$ cat src/rtl/pot_controller_if.sv
// Signal bundle between the penguin/interaction side and the stove pot controller.
// The master drives the penguin-side inputs; the slave (the pot) drives the pot status and pulses.
interface pot_controller_if;
  logic [7:0] keycode;
  logic       wallFlag;
  logic [3:0] tileType;
  logic [2:0] spriteIndexIn;
  logic [1:0] plateState;
  logic [1:0] potState;
  logic [1:0] onionCount;
  logic [3:0] cookProgress;
  logic       consumeIngredient;
  logic       servePulse;

  modport master (
    output keycode, wallFlag, tileType, spriteIndexIn, plateState,
    input  potState, onionCount, cookProgress, consumeIngredient, servePulse
  );

  modport slave (
    input  keycode, wallFlag, tileType, spriteIndexIn, plateState,
    output potState, onionCount, cookProgress, consumeIngredient, servePulse
  );
endinterface

$ cat src/rtl/pot_controller.sv
// Stove pot sequencer: takes onions, cooks on a frame timer, holds soup for a plate,
// and burns soup left too long. All outputs are registered on frame_clk.
module pot_controller #(
  parameter int COOK_FRAMES   = 320,
  parameter int BURN_FRAMES   = 300,
  parameter int ONIONS_NEEDED = 3,
  parameter int DEBOUNCE      = 3
) (
  input logic              frame_clk,
  input logic              Reset,
  pot_controller_if.slave  bus
);

  localparam logic [9:0] COOK_LAST = 10'(COOK_FRAMES - 1);
  localparam logic [9:0] BURN_LAST = 10'(BURN_FRAMES - 1);
  localparam logic [9:0] STEP_LAST = 10'(COOK_FRAMES / 16 - 1);
  localparam logic [1:0] ONIONS_N  = 2'(ONIONS_NEEDED);
  localparam logic [3:0] DBNC_MIN  = 4'(DEBOUNCE);

  typedef enum logic [2:0] {EMPTY, FILLING, COOKING, READY, BURNT} state_t;

  state_t     state_reg, state_next;
  logic [3:0] dbnc_reg, dbnc_next;
  logic [9:0] timer_reg, timer_next;
  logic [9:0] step_reg, step_next;
  logic [1:0] onion_reg, onion_next;
  logic [3:0] progress_reg, progress_next;
  logic [1:0] pot_reg, pot_next;
  logic       consume_reg, consume_next;
  logic       serve_reg, serve_next;

  logic       press, evt, act;
  logic       onion_held, plate_ok, empty_hand;
  logic [1:0] onion_inc;

  // A held key produces one event: dbnc only recovers on frames without E.
  assign press = (bus.keycode == 8'h08);
  assign evt   = press && (dbnc_reg >= DBNC_MIN);
  assign act   = evt && bus.wallFlag && (bus.tileType == 4'd3);

  assign onion_held = (bus.spriteIndexIn == 3'd1);
  assign plate_ok   = (bus.spriteIndexIn == 3'd2) && (bus.plateState == 2'd0);
  assign empty_hand = (bus.spriteIndexIn == 3'd0);
  assign onion_inc  = onion_reg + 2'd1;

  always_comb begin
    dbnc_next = dbnc_reg;
    if (!press) begin
      if (dbnc_reg != 4'd15) dbnc_next = dbnc_reg + 4'd1;
    end else if (evt) begin
      dbnc_next = 4'd0;
    end
  end

  always_ff @(posedge frame_clk or posedge Reset) begin
    if (Reset) state_reg <= EMPTY;
    else       state_reg <= state_next;
  end

  always_comb begin
    state_next    = state_reg;
    onion_next    = onion_reg;
    timer_next    = timer_reg;
    step_next     = step_reg;
    progress_next = progress_reg;
    unique case (state_reg)
      EMPTY: begin
        if (act && onion_held) begin
          onion_next    = 2'd1;
          timer_next    = 10'd0;
          step_next     = 10'd0;
          progress_next = 4'd0;
          state_next    = (ONIONS_NEEDED == 1) ? COOKING : FILLING;
        end
      end
      FILLING: begin
        if (act && onion_held) begin
          onion_next = onion_inc;
          if (onion_inc == ONIONS_N) begin
            state_next    = COOKING;
            timer_next    = 10'd0;
            step_next     = 10'd0;
            progress_next = 4'd0;
          end
        end
      end
      COOKING: begin
        if (timer_reg == COOK_LAST) begin
          state_next    = READY;
          timer_next    = 10'd0;
          step_next     = 10'd0;
          progress_next = 4'd15;
        end else begin
          timer_next = timer_reg + 10'd1;
          if (step_reg == STEP_LAST) begin
            step_next = 10'd0;
            if (progress_reg != 4'd15) progress_next = progress_reg + 4'd1;
          end else begin
            step_next = step_reg + 10'd1;
          end
        end
      end
      READY: begin
        // Serving takes priority over burning on the same frame.
        if (act && plate_ok) begin
          state_next    = EMPTY;
          onion_next    = 2'd0;
          progress_next = 4'd0;
          timer_next    = 10'd0;
          step_next     = 10'd0;
        end else if (timer_reg == BURN_LAST) begin
          state_next = BURNT;
          timer_next = 10'd0;
        end else begin
          timer_next = timer_reg + 10'd1;
        end
      end
      BURNT: begin
        if (act && empty_hand) begin
          state_next    = EMPTY;
          onion_next    = 2'd0;
          progress_next = 4'd0;
          timer_next    = 10'd0;
          step_next     = 10'd0;
        end
      end
      default: state_next = EMPTY;
    endcase
  end

  always_comb begin
    pot_next     = 2'd0;
    consume_next = 1'b0;
    serve_next   = 1'b0;
    if (state_next == READY) pot_next = 2'd1;
    if (state_next == BURNT) pot_next = 2'd2;
    if (act && onion_held && (state_reg == EMPTY || state_reg == FILLING)) consume_next = 1'b1;
    if (act && plate_ok && state_reg == READY) serve_next = 1'b1;
  end

  always_ff @(posedge frame_clk or posedge Reset) begin
    if (Reset) begin
      dbnc_reg     <= 4'd0;
      timer_reg    <= 10'd0;
      step_reg     <= 10'd0;
      onion_reg    <= 2'd0;
      progress_reg <= 4'd0;
      pot_reg      <= 2'd0;
      consume_reg  <= 1'b0;
      serve_reg    <= 1'b0;
    end else begin
      dbnc_reg     <= dbnc_next;
      timer_reg    <= timer_next;
      step_reg     <= step_next;
      onion_reg    <= onion_next;
      progress_reg <= progress_next;
      pot_reg      <= pot_next;
      consume_reg  <= consume_next;
      serve_reg    <= serve_next;
    end
  end

  assign bus.potState          = pot_reg;
  assign bus.onionCount        = onion_reg;
  assign bus.cookProgress      = progress_reg;
  assign bus.consumeIngredient = consume_reg;
  assign bus.servePulse        = serve_reg;

endmodule
$ cat src/flat_wrapper.sv
// flat-port wrapper written by rule: the top's interface ports become plain ports
module pot_controller_flat 
#(
  parameter int COOK_FRAMES   = 320,
  parameter int BURN_FRAMES   = 300,
  parameter int ONIONS_NEEDED = 3,
  parameter int DEBOUNCE      = 3
)
  (frame_clk, Reset, bus_keycode, bus_wallFlag, bus_tileType, bus_spriteIndexIn, bus_plateState, bus_potState, bus_onionCount, bus_cookProgress, bus_consumeIngredient, bus_servePulse);
  pot_controller_if bus_i ();
  input logic frame_clk;
  input logic Reset;
  input wire logic [$bits(bus_i.keycode)-1:0] bus_keycode;
  input wire logic [$bits(bus_i.wallFlag)-1:0] bus_wallFlag;
  input wire logic [$bits(bus_i.tileType)-1:0] bus_tileType;
  input wire logic [$bits(bus_i.spriteIndexIn)-1:0] bus_spriteIndexIn;
  input wire logic [$bits(bus_i.plateState)-1:0] bus_plateState;
  output wire logic [$bits(bus_i.potState)-1:0] bus_potState;
  output wire logic [$bits(bus_i.onionCount)-1:0] bus_onionCount;
  output wire logic [$bits(bus_i.cookProgress)-1:0] bus_cookProgress;
  output wire logic [$bits(bus_i.consumeIngredient)-1:0] bus_consumeIngredient;
  output wire logic [$bits(bus_i.servePulse)-1:0] bus_servePulse;
  assign bus_i.keycode = bus_keycode;
  assign bus_i.wallFlag = bus_wallFlag;
  assign bus_i.tileType = bus_tileType;
  assign bus_i.spriteIndexIn = bus_spriteIndexIn;
  assign bus_i.plateState = bus_plateState;
  assign bus_potState = bus_i.potState;
  assign bus_onionCount = bus_i.onionCount;
  assign bus_cookProgress = bus_i.cookProgress;
  assign bus_consumeIngredient = bus_i.consumeIngredient;
  assign bus_servePulse = bus_i.servePulse;
  pot_controller #(.COOK_FRAMES(COOK_FRAMES), .BURN_FRAMES(BURN_FRAMES), .ONIONS_NEEDED(ONIONS_NEEDED), .DEBOUNCE(DEBOUNCE)) u_core (.frame_clk(frame_clk), .Reset(Reset), .bus(bus_i));
endmodule
$ cat config.mk
export PLATFORM = ihp-sg13g2
export DESIGN_NAME = pot_controller_flat
export DESIGN_NICKNAME = d
export VERILOG_FILES = /design/src/rtl/pot_controller_if.sv /design/src/rtl/pot_controller.sv /design/src/flat_wrapper.sv
export SDC_FILE = /design/constraint.sdc
export NUM_CORES = 1
export LEC_CHECK = 0
export BUFFER_PORTS_ARGS = -buffer_cell sg13g2_buf_2
export CELL_PAD_IN_SITES_DETAIL_PLACEMENT = 2
export CELL_PAD_IN_SITES_GLOBAL_PLACEMENT = 2
export CORE_MARGIN = 24
export CORE_UTILIZATION = 34
export CTS_CLUSTER_SIZE = 5
export DETAILED_ROUTE_END_ITERATION = 16
export PLACE_DENSITY_LB_ADDON = 0.1
export SLEW_MARGIN = 20
export SYNTH_ARGS = -nofsm -noshare
export SYNTH_HDL_FRONTEND = slang
export SYNTH_SLANG_ARGS = --single-unit
$ cat constraint.sdc
create_clock -name frame_clk -period 1.5 [get_ports frame_clk]
set_input_delay 0.3 -clock frame_clk [delete_from_list [all_inputs] [get_ports frame_clk]]
set_output_delay 0.3 -clock frame_clk [all_outputs]
set_load 0.05 [all_outputs]
## Word level (Yosys, flattened, before mapping)

Cells that the tools add are included.

- Bits in registers: 37
- Bits of input ports: 20
- Output and inout port bits: 10

- $add $sub $neg: 5
- $lt $le $gt $ge: 1
- Equality and inequality tests: 24
- Muxes and demuxes: 41
- Reductions and logical operators: 21

Operators with widths:

| operator | count |
|---|---|
| two-way mux 10 bit | 10 |
| case mux 10 bit (5 select lines) | 2 |
| two-way mux 4 bit | 11 |
| two-way mux 3 bit | 7 |
| adder 10 x 1 -> 10 bit (second input constant) | 2 |
| equality test 10 x 9 -> 1 bit (second input constant) | 2 |
| case mux 4 bit (5 select lines) | 1 |
| case mux 3 bit (5 select lines) | 1 |
| equality test 3 x 2 -> 1 bit (second input constant) | 4 |
| equality test 10 x 5 -> 1 bit (second input constant) | 1 |
| two-way mux 2 bit | 5 |
| inequality test 2 x 1 -> 1 bit (second input constant) | 5 |
| AND reduction 5 bit | 2 |
| logical AND 1 bit | 9 |
| adder 4 x 1 -> 4 bit (second input constant) | 2 |
| equality test 8 x 4 -> 1 bit (second input constant) | 1 |
| inequality test 4 bit (second input constant) | 2 |
| case mux 2 bit (4 select lines) | 1 |
| AND reduction 8 bit | 1 |
| equality test 3 x 1 -> 1 bit (second input constant) | 2 |
| equality test 3 bit (second input constant) | 2 |
| zero test 3 bit | 2 |
| inequality test 3 x 1 -> 1 bit (second input constant) | 2 |
| AND reduction 6 bit | 1 |
| 12 further kinds | 14 |

## Depth between registers and ports, before layout

Gate-level depths: netlist of the first run.

- Depth in word-level cells: 10
- Gate-level depth with buffers: 8
- Depth with buffers taken out: 6

## Worst setup path after synthesis of the first run

No wires, ideal clock.

- Path kind: input port to flip-flop
- Start: input port bus_keycode[6]
- End: register u_core.step_reg[5]
- Data arrival time: 1.333 ns
- Data required time: 1.381 ns
- Cell stages on the path: 7
- Buffers on the path: 1
- Library setup time: 0.119 ns
- Setup slack: 0.048 ns
- Cells stage by stage: nor4_2 > nand3_1 > nor4_2 > a21o_1 > buf_2 > nand3_1 > a21o_1

- Word-level cells in the longest chain between the ends: 7

Ends and longest elaborated chain:

| item | RTL line | source |
|---|---|---|
| from (decl) | flat_wrapper.sv:13 | `input wire logic [$bits(bus_i.keycode)-1:0] bus_keycode;` |
| equality test 8 x 4 -> 1 bit * | pot_controller.sv:37 | `assign press = (bus.keycode == 8'h08);` |
| logical AND 1 bit * | pot_controller.sv:38 | `assign evt = press && (dbnc_reg >= DBNC_MIN);` |
| logical AND 1 bit * (2 in series) | pot_controller.sv:39 | `assign act = evt && bus.wallFlag && (bus.tileType == 4'd3);` |
| logical AND 1 bit (on tied branches) | - |  |
| inequality test 2 x 1 -> 1 bit (no source line) | - |  |
| AND reduction 6 bit (no source line) * | - |  |
| to (signal assigned) | pot_controller.sv:154 | `step_reg <= step_next;` |
| to (decl) | pot_controller.sv:25 | `logic [9:0] step_reg, step_next;` |

Every way passes the cells marked *; elsewhere a longest branch is shown, timed or not.
A chain may end at the register's enable or synchronous reset.

## Worst setup path in the final report of the first run

- Start: register u_core.timer_reg[8]
- End: register u_core.step_reg[9]

- Word-level cells in the longest chain between the ends: 3

Ends and longest elaborated chain:

| item | RTL line | source |
|---|---|---|
| from (decl) | pot_controller.sv:24 | `logic [9:0] timer_reg, timer_next;` |
| from (signal assigned) | pot_controller.sv:153 | `timer_reg <= timer_next;` |
| equality test 10 x 9 -> 1 bit | pot_controller.sv:88 | `if (timer_reg == COOK_LAST) begin` |
| two-way mux 10 bit | pot_controller.sv:88 |  |
| case mux 10 bit (5 select lines) | pot_controller.sv:66 | `unique case (state_reg)` |

No other way between the ends.

==> implementation parameters, run 1 <==
Parameter                              Value

Final layout
  Area delta synth->final ... 17.4%
  Most common cell after layout, fill and taps aside ... dfrbpq_1
  Commonest cells after routing, fill and taps aside ... dfrbpq_1 (36), buf_2 (35), o21ai_1 (31)
  Area taken by flip-flops and latches ... 1760 um^2
  Fraction of layout instances using a drive strength above 1 ... 17.4%
  Net count, final ... 358
  Combined area of the multi-input logic cells ... 2040 um^2
  Antenna cell count ... 0
  Fillers ... 771

Clocking
  Buffer depth of the longest clock path ... 2
  Number of instances resized during post-cts repair ... 0
  TritonCTS Sinks ... 36
  Clock Latency Late Sink ... 0.23 ns
  Clock tree from TritonCTS ... done
  Worst-path clk slew ... 0.04 ns
  Number of hold buffers added after CTS ... 0
  Post-CTS setup buffer count ... 0
  H-Tree Level Count ... 3
  Number of buffers inserted during clock tree synthesis ... 9
  Root buffer cell ... buf_4

Timing
  Worst slew slack as a fraction of its limit ... 89.1%
  Number of max-slew violations in the final report ... 0
  Clock tree skew after final layout ... 0.00467 ns
  Final worst slack ... 0.144 ns
  Endpoints failing hold ... 0
  Sum Neg Setup Slack ... 0 ns
  Final period util ... 90.4%
  Maximum clock rate ... 737 MHz
  Setup repair after global routing missed its margin ... no
  Final count of negative-setup-slack endpoints ... 0
  Number of max-fanout violations in the final report ... 0
  Pin slew with the least headroom to its limit ... 0.273 ns
  Final Critical Period ... 1.36 ns

Floorplanning
  Die Ht ... 156 um
  Die Footprint ... 24,200 um^2
  Number of placed I/O pins ... 30
  Site row count ... 27
  Total number of tap cells ... 0
  Die extent in x ... 156 um
  Core Region ... 11,000 um^2
  Initial cell density of the core ... 35.9%

Drt
  DRC violations left ... 0
  Average wire length per cell after detail routing ... 27.2 um
  Final Routed Wirelength ... 9260 um
  Per-cell via count in the routed design ... 6.08
  Post-detailed-route count of antenna-violating nets ... 0
  Routed wire length on Metal3 ... 3780 um
  Number of iterations in the first detailed-routing pass ... 4
  Detailed-route via count ... 2,066
  Iteration-0 DRC Markers ... 66
  Wl on Metal2 ... 5350 um
  Metal4 routed WL ... 134 um

Global routing
  Number of global-route vias before repair ... 2,348
  Maximum number of pins on one net before global-route repair ... 9
  Initial antenna violation count ... 0
  Wire length of the first global-routing pass ... 15,000 um
  Combined global-route utilization of all metal layers ... 5.53%
  Total congestion overflow ... 0

Power and ir drop
  Static Leakage ... 403 nW
  Maximum ir drop on the vdd rail ... 7.05 mV
  Power per cell area ... 623 nW/um^2

Placement
  Post-Place Worst Slack ... -0.0757 ns
  Port bufs ... 29
  HPWL after detailed placement ... 7500 um
  Last weighted congestion value of the routability-driven placer ... 0.456

Synthesis
  Netlist area before placement ... 3940 um^2
  Cell taking the most area after synthesis ... dfrbpq_1
  Sequential element share of the synthesized area ... 44.8%
  Post-Syn Instances ... 268
  Area share of the leading cell type in the synthesized netlist ... 44.8%
  Syn Area/Cell ... 14.7 um^2
  Cell variety after synth ... 35
  Synth top area cells ... dfrbpq_1 (45%), o21ai_1 (7.1%), a21oi_1 (4.8%)
  Flop and latch count out of synthesis ... 36
  Synth Net Count ... 288
  Synth Warn # ... 1

Outcome
  Status ... finished clean

Critical path
  Worst endpoint required time ... 1.62 ns
  Critical path buffers and inverters ... 2
  Launching element of the worst setup path ... u_core.timer_reg[8]
  Cell Chain, Critical Path ... nor2b_1 > nand3_1 > o21ai_1 > buf_1 > buf_1 > a21oi_1 > nor2b_1 > a21oi_1
  Largest delay share family, worst path ... simple AND/OR/NAND/NOR gates
  Critical Path End Type ... flip-flop
  Setup crit start kind ... flip-flop
  Arr. time, crit path ... 1.47 ns
  Source of the worst register-to-register timing path ... u_core.timer_reg[8]
  Type of the setup path with the least slack ... reg -> reg
  Cell with the biggest individual delay on the critical path ... dfrbpq_1
  Critical path fanouts, max ... 6
  CP max stage delay ... 0.22 ns

Worst hold path
  Worst min-delay path category ... in -> reg
  Startpoint of the tightest hold check path ... bus_plateState[1]

Job
  Maximum capacitance violations ... 0
cell families (layout without fill, tap and decap cells):
family	after synthesis	after routing	share of synthesized area (%)
buf+inv	23	95	3.73
xor+xnor	3	3	1.11
compound gates	66	66	16.4
flops	36	36	44.8
mux	3	3	1.43
simple gates	137	137	32.5
tightest hold or removal path, delay by kind of cell:
kind / cells / cell delay, ns
AND/OR/NAND/NOR: 2 / 0.14
buffers and inverters: 1 / 0.06
worst paths after layout:
check	to	slack (ns)	depth (start not counted)
worst min-delay path	u_core.bus.servePulse	0.30	3
max in group asynchronous	u_core.timer_reg[0]	0.69	4
min in group asynchronous	u_core.step_reg[0]	0.41	2
worst min register to register	u_core.step_reg[9]	0.31	2
worst max-delay path	u_core.step_reg[9]	0.14	8
worst max register to register	u_core.step_reg[9]	0.14	8
routing by layer:
layer   up-vias  track usage, %  share of wire, %
Metal5        -               0                 0
Metal4        0               0               1.4
Metal3       17            8.25                41
Metal2      938            14.6                58
Metal1     1111               -                 -
area by class of cell:
class / count / share of cell area (%)
clock inverter: 4 / 0.471
clock buffer: 9 / 2.83
sequential: 36 / 38.2
timing repair buffer: 66 / 12.6
multi-input combinational: 209 / 44.1
inverter: 16 / 1.88
Yosys cell counts:
cell type,n
inv_1,16
a221oi_1,2
or3_1,2
nand2b_1,9
nand2_1,23
nor3_2,1
buf_2,1
nor2b_1,18
nor3_1,11
nor2_1,22
buf_1,5
mux2_2,1
a21oi_1,21
a22oi_1,5
or3_2,1
mux2_1,2
or2_1,4
and2_1,5
xor2_1,2
dfrbpq_1,36
a21o_1,6
buf_4,1
nor4_2,3
xnor2_1,1
nor2b_2,1
nand4_1,3
nand3_1,17
o21ai_1,31
a21oi_2,1
nor4_1,6
nor2_2,2
and3_1,5
and4_1,1
nand3b_1,1
or4_1,2
power breakdown:
part           switching [W]  internal, W  total (W)
logic               0.000410     0.000294   0.000704
clock network       0.000233     0.000228   0.000461
registers           0.000146      0.00157    0.00171
through the flow:
stage	hold slack (ns)	total power (W)	cells	area, um^2	utilization [%]
after floorplan	0.268	0.00216	268	3940	-
after global placement	0.288	0.00241	327	4460	40.6
after detailed placement	0.301	0.00243	327	4460	40.6
after CTS	0.292	0.00290	340	4610	42.0
after global routing	0.307	0.00307	340	4620	42.1
final	0.297	0.00288	340	4620	42.1
Note: power is estimated with default switching activity, not from simulation.
==> run 2, diff against run 1 <==
- CAP_MARGIN: not set -> 10
- PLACE_DENSITY_LB_ADDON: 0.1 -> 0.08
- clock period: 1.5 -> 1.12 ns (I/O delays scaled with it)
==> run 2 against run 1 <==
  * The flow now finishes with violations (setup timing)
  * Via count is 26% higher
  * Sequential power up 31%
  * Global-route usage up 0.97 points
  * Register-to-register slack got worse by 0.37 ns
  * Maximum frequency increased by 0.80%
  * Flip-flop and latch count unchanged
  * Critical path depth did not move
  * Critical endpoint is now u_core.step_reg[5]
==> implementation parameters, run 2 (synthesis gave the netlist of run 1 again) <==
Parameter                              Value

Outcome
  Status ... finished with violations
  Failing checks ... setup timing

Timing
  Number of max-slew violations in the final report ... 0 (unchanged)
  Pin slew with the least headroom to its limit ... 0.230 ns (-0.0425 ns)
  Number of max-fanout violations in the final report ... 0 (unchanged)
  Final count of negative-setup-slack endpoints ... 30 (+30)
  Endpoints failing hold ... 0 (unchanged)
  Final Critical Period ... 1.35 ns (-0.0107 ns)
  Setup repair after global routing missed its margin ... yes
  Final worst slack ... -0.225 ns (-0.369 ns)
  Clock tree skew after final layout ... 0.00497 ns (+0.000303 ns)
  Final period util ... 120% (+30 points)
  Maximum clock rate ... 743 MHz (+0.80%)
  Worst slew slack as a fraction of its limit ... 90.8% (+1.7 points)

Power and ir drop
  Relative contribution of the clock network to total power ... 14.1% (-1.9 points)
  Logic gate share of total power ... 36.2% (+12 points)
  Maximum ir drop on the vdd rail ... 8.14 mV (+15%)
  Switching part of the total ... 30.0% (+2.6 points)
  Portion of total power attributed to sequential cells ... 49.7% (-9.8 points)
  Total internal power ... 0.00315 W (+51%)
  Net Switching ... 0.00135 W (+71%)
  Power per cell area ... 778 nW/um^2 (+25%)
  Static Leakage ... 351 nW (-13%)

Drt
  DRC violations left ... 0 (unchanged)
  Final Routed Wirelength ... 12,600 um (+36%)
  Post-detailed-route count of antenna-violating nets ... 0 (unchanged)
  Number of iterations in the first detailed-routing pass ... 4 (unchanged)
  Detailed-route via count ... 2,609 (+26%)
  Iteration-0 DRC Markers ... 142 (+120%)
  Average wire length per cell after detail routing ... 29.2 um (+7.1%)
  Per-cell via count in the routed design ... 6.04 (-0.61%)

Placement
  Last weighted congestion value of the routability-driven placer ... 0.501 (+9.9%)
  Port bufs ... 29 (unchanged)
  HPWL after detailed placement ... 8380 um (+12%)
  Placed Cells ... 384 (+17%)
  Placed cell areas ... 4940 um^2 (+11%)

Critical path
  Setup crit start kind ... flip-flop
  Source of the worst register-to-register timing path ... u_core.bus.potState[1]
  Launching element of the worst setup path ... u_core.bus.potState[1]
  Worst endpoint required time ... 1.24 ns (-0.38 ns)
  Type of the setup path with the least slack ... reg -> reg
  Critical Path End Type ... flip-flop
  Arr. time, crit path ... 1.46 ns (about the same)
  Critical path fanouts, max ... 6 (unchanged)

Clocking
  Clock tree from TritonCTS ... done
  Clock Latency Late Sink ... 0.24 ns (about the same)
  Buffer depth of the longest clock path ... 2 (unchanged)
  Worst-path clk slew ... 0.04 ns (about the same)
  TritonCTS Sinks ... 36 (unchanged)
  Number of buffers inserted during clock tree synthesis ... 9 (unchanged)
  Number of hold buffers added after CTS ... 0 (unchanged)
  H-Tree Level Count ... 3 (unchanged)
  Root buffer cell ... buf_4

Final layout
  Commonest cells after routing, fill and taps aside ... buf_1 (88), buf_2 (51), dfrbpq_1 (34)
  Fraction of layout instances using a drive strength above 1 ... 31.0% (+14 points)
  Final design area excluding fillers ... 5790 um^2 (+25%)
  Net count, final ... 450 (+26%)
  Antenna cell count ... 0 (unchanged)
  Most common cell after layout, fill and taps aside ... buf_1
  Fillers ... 718 (-6.9%)
  Area delta synth->final ... 47.0%
  Number of standard cells in the final layout excluding fillers ... 432 (+27%)

Global routing
  Total congestion overflow ... 0 (unchanged)
  Initial antenna violation count ... 0 (unchanged)
  Maximum number of pins on one net before global-route repair ... 9 (unchanged)
  Wire length of the first global-routing pass ... 17,600 um (+18%)
  Number of global-route vias before repair ... 2,658 (+13%)
  Combined global-route utilization of all metal layers ... 6.50% (+0.97 points)

Floorplanning
  Die Ht ... 156 um (unchanged)
  Total number of tap cells ... 0 (unchanged)
  Number of placed I/O pins ... 30 (unchanged)
  Die extent in x ... 156 um (unchanged)
  Site row count ... 27 (unchanged)
  Initial cell density of the core ... 35.9% (unchanged)
  Die Footprint ... 24,200 um^2 (unchanged)
  Core Region ... 11,000 um^2 (unchanged)

Job
  Maximum capacitance violations ... 0 (unchanged)

Worst hold path
  Worst min-delay path category ... in -> reg
  Startpoint of the tightest hold check path ... bus_plateState[1]
-- run 2: cell types whose count changed in the layout (fill, tap and decap cells not counted), sizes merged --
cell / change
buf: +92
-- run 2: per-stage QoR --
stage / utilization [%] / setup WS, ns / TNS [ns] / hold slack (ns) / total power (W)
floorplan: - / -0.241 / -5.46 / 0.268 / 0.00294
global placement: 45.0 / -0.313 / -8.67 / 0.301 / 0.00340
detailed placement: 45.0 / -0.379 / -9.34 / 0.309 / 0.00346
CTS: 49.7 / -0.107 / -1.72 / 0.214 / 0.00426
global route: 52.7 / -0.327 / -6.81 / 0.204 / 0.00475
finish: 52.7 / -0.225 / -4.61 / 0.221 / 0.00450
-- run 2: layer usage --
metal | vias to the layer above | wire length, um | share of wire (%) | track usage [%]
Metal1 | 1300 | - | - | -
Metal2 | 1261 | 7500 | 60 | 17.9
Metal3 | 46 | 4840 | 38 | 9.14
Metal4 | 2 | 257 | 2.0 | 0
Metal5 | - | 2 | 0.016 | 0
-- run 2: worst paths after layout --
check	slack [ns]	cells after the start	to
max in group asynchronous	0.56	4	u_core.bus.cookProgress[1]
min reg2reg	0.33	2	u_core.step_reg[6]
min	0.22	3	u_core.bus.servePulse
min in group asynchronous	0.34	3	u_core.state_reg[1]
max reg2reg	-0.23	8	u_core.step_reg[5]
max	-0.23	8	u_core.step_reg[5]
-- run 2: critical path: stages (launching register included) --
cell and delay, ns:
dfrbpq_1 0.19, buf_1 0.09, nor2b_2 0.15, nor2b_1 0.19
o21ai_1 0.14, buf_4 0.14, or2_1 0.12, nor2_1 0.10
a21o_1 0.10
-- run 2: what timing repair did --
action                     CTS  global route
setup endpoints to repair   30            31
setup buffers               24            19
pin swaps                   22            29
gates resized for setup     31            48
-- run 2: power groups by stage --
stage / logic, W / registers (W) / clock network (W)
2_1_floorplan: 0.000675 / 0.00227 / 0
3_3_place_gp: 0.00116 / 0.00223 / 0
3_5_place_dp: 0.00122 / 0.00224 / 0
4_1_cts: 0.00139 / 0.00222 / 0.000647
5_1_grt: 0.00177 / 0.00226 / 0.000714
6_report: 0.00163 / 0.00224 / 0.000636
-- run 2: final cells by class --
cell class	count	area, um^2	area share, %
Multi-Input combinational cell	209	2240	38.7
Sequential cell	36	1770	30.5
Timing Repair Buffer	158	1540	26.6
Clock buffer	9	131	2.26
Inverter	16	87.1	1.50
Clock inverter	4	21.8	0.376
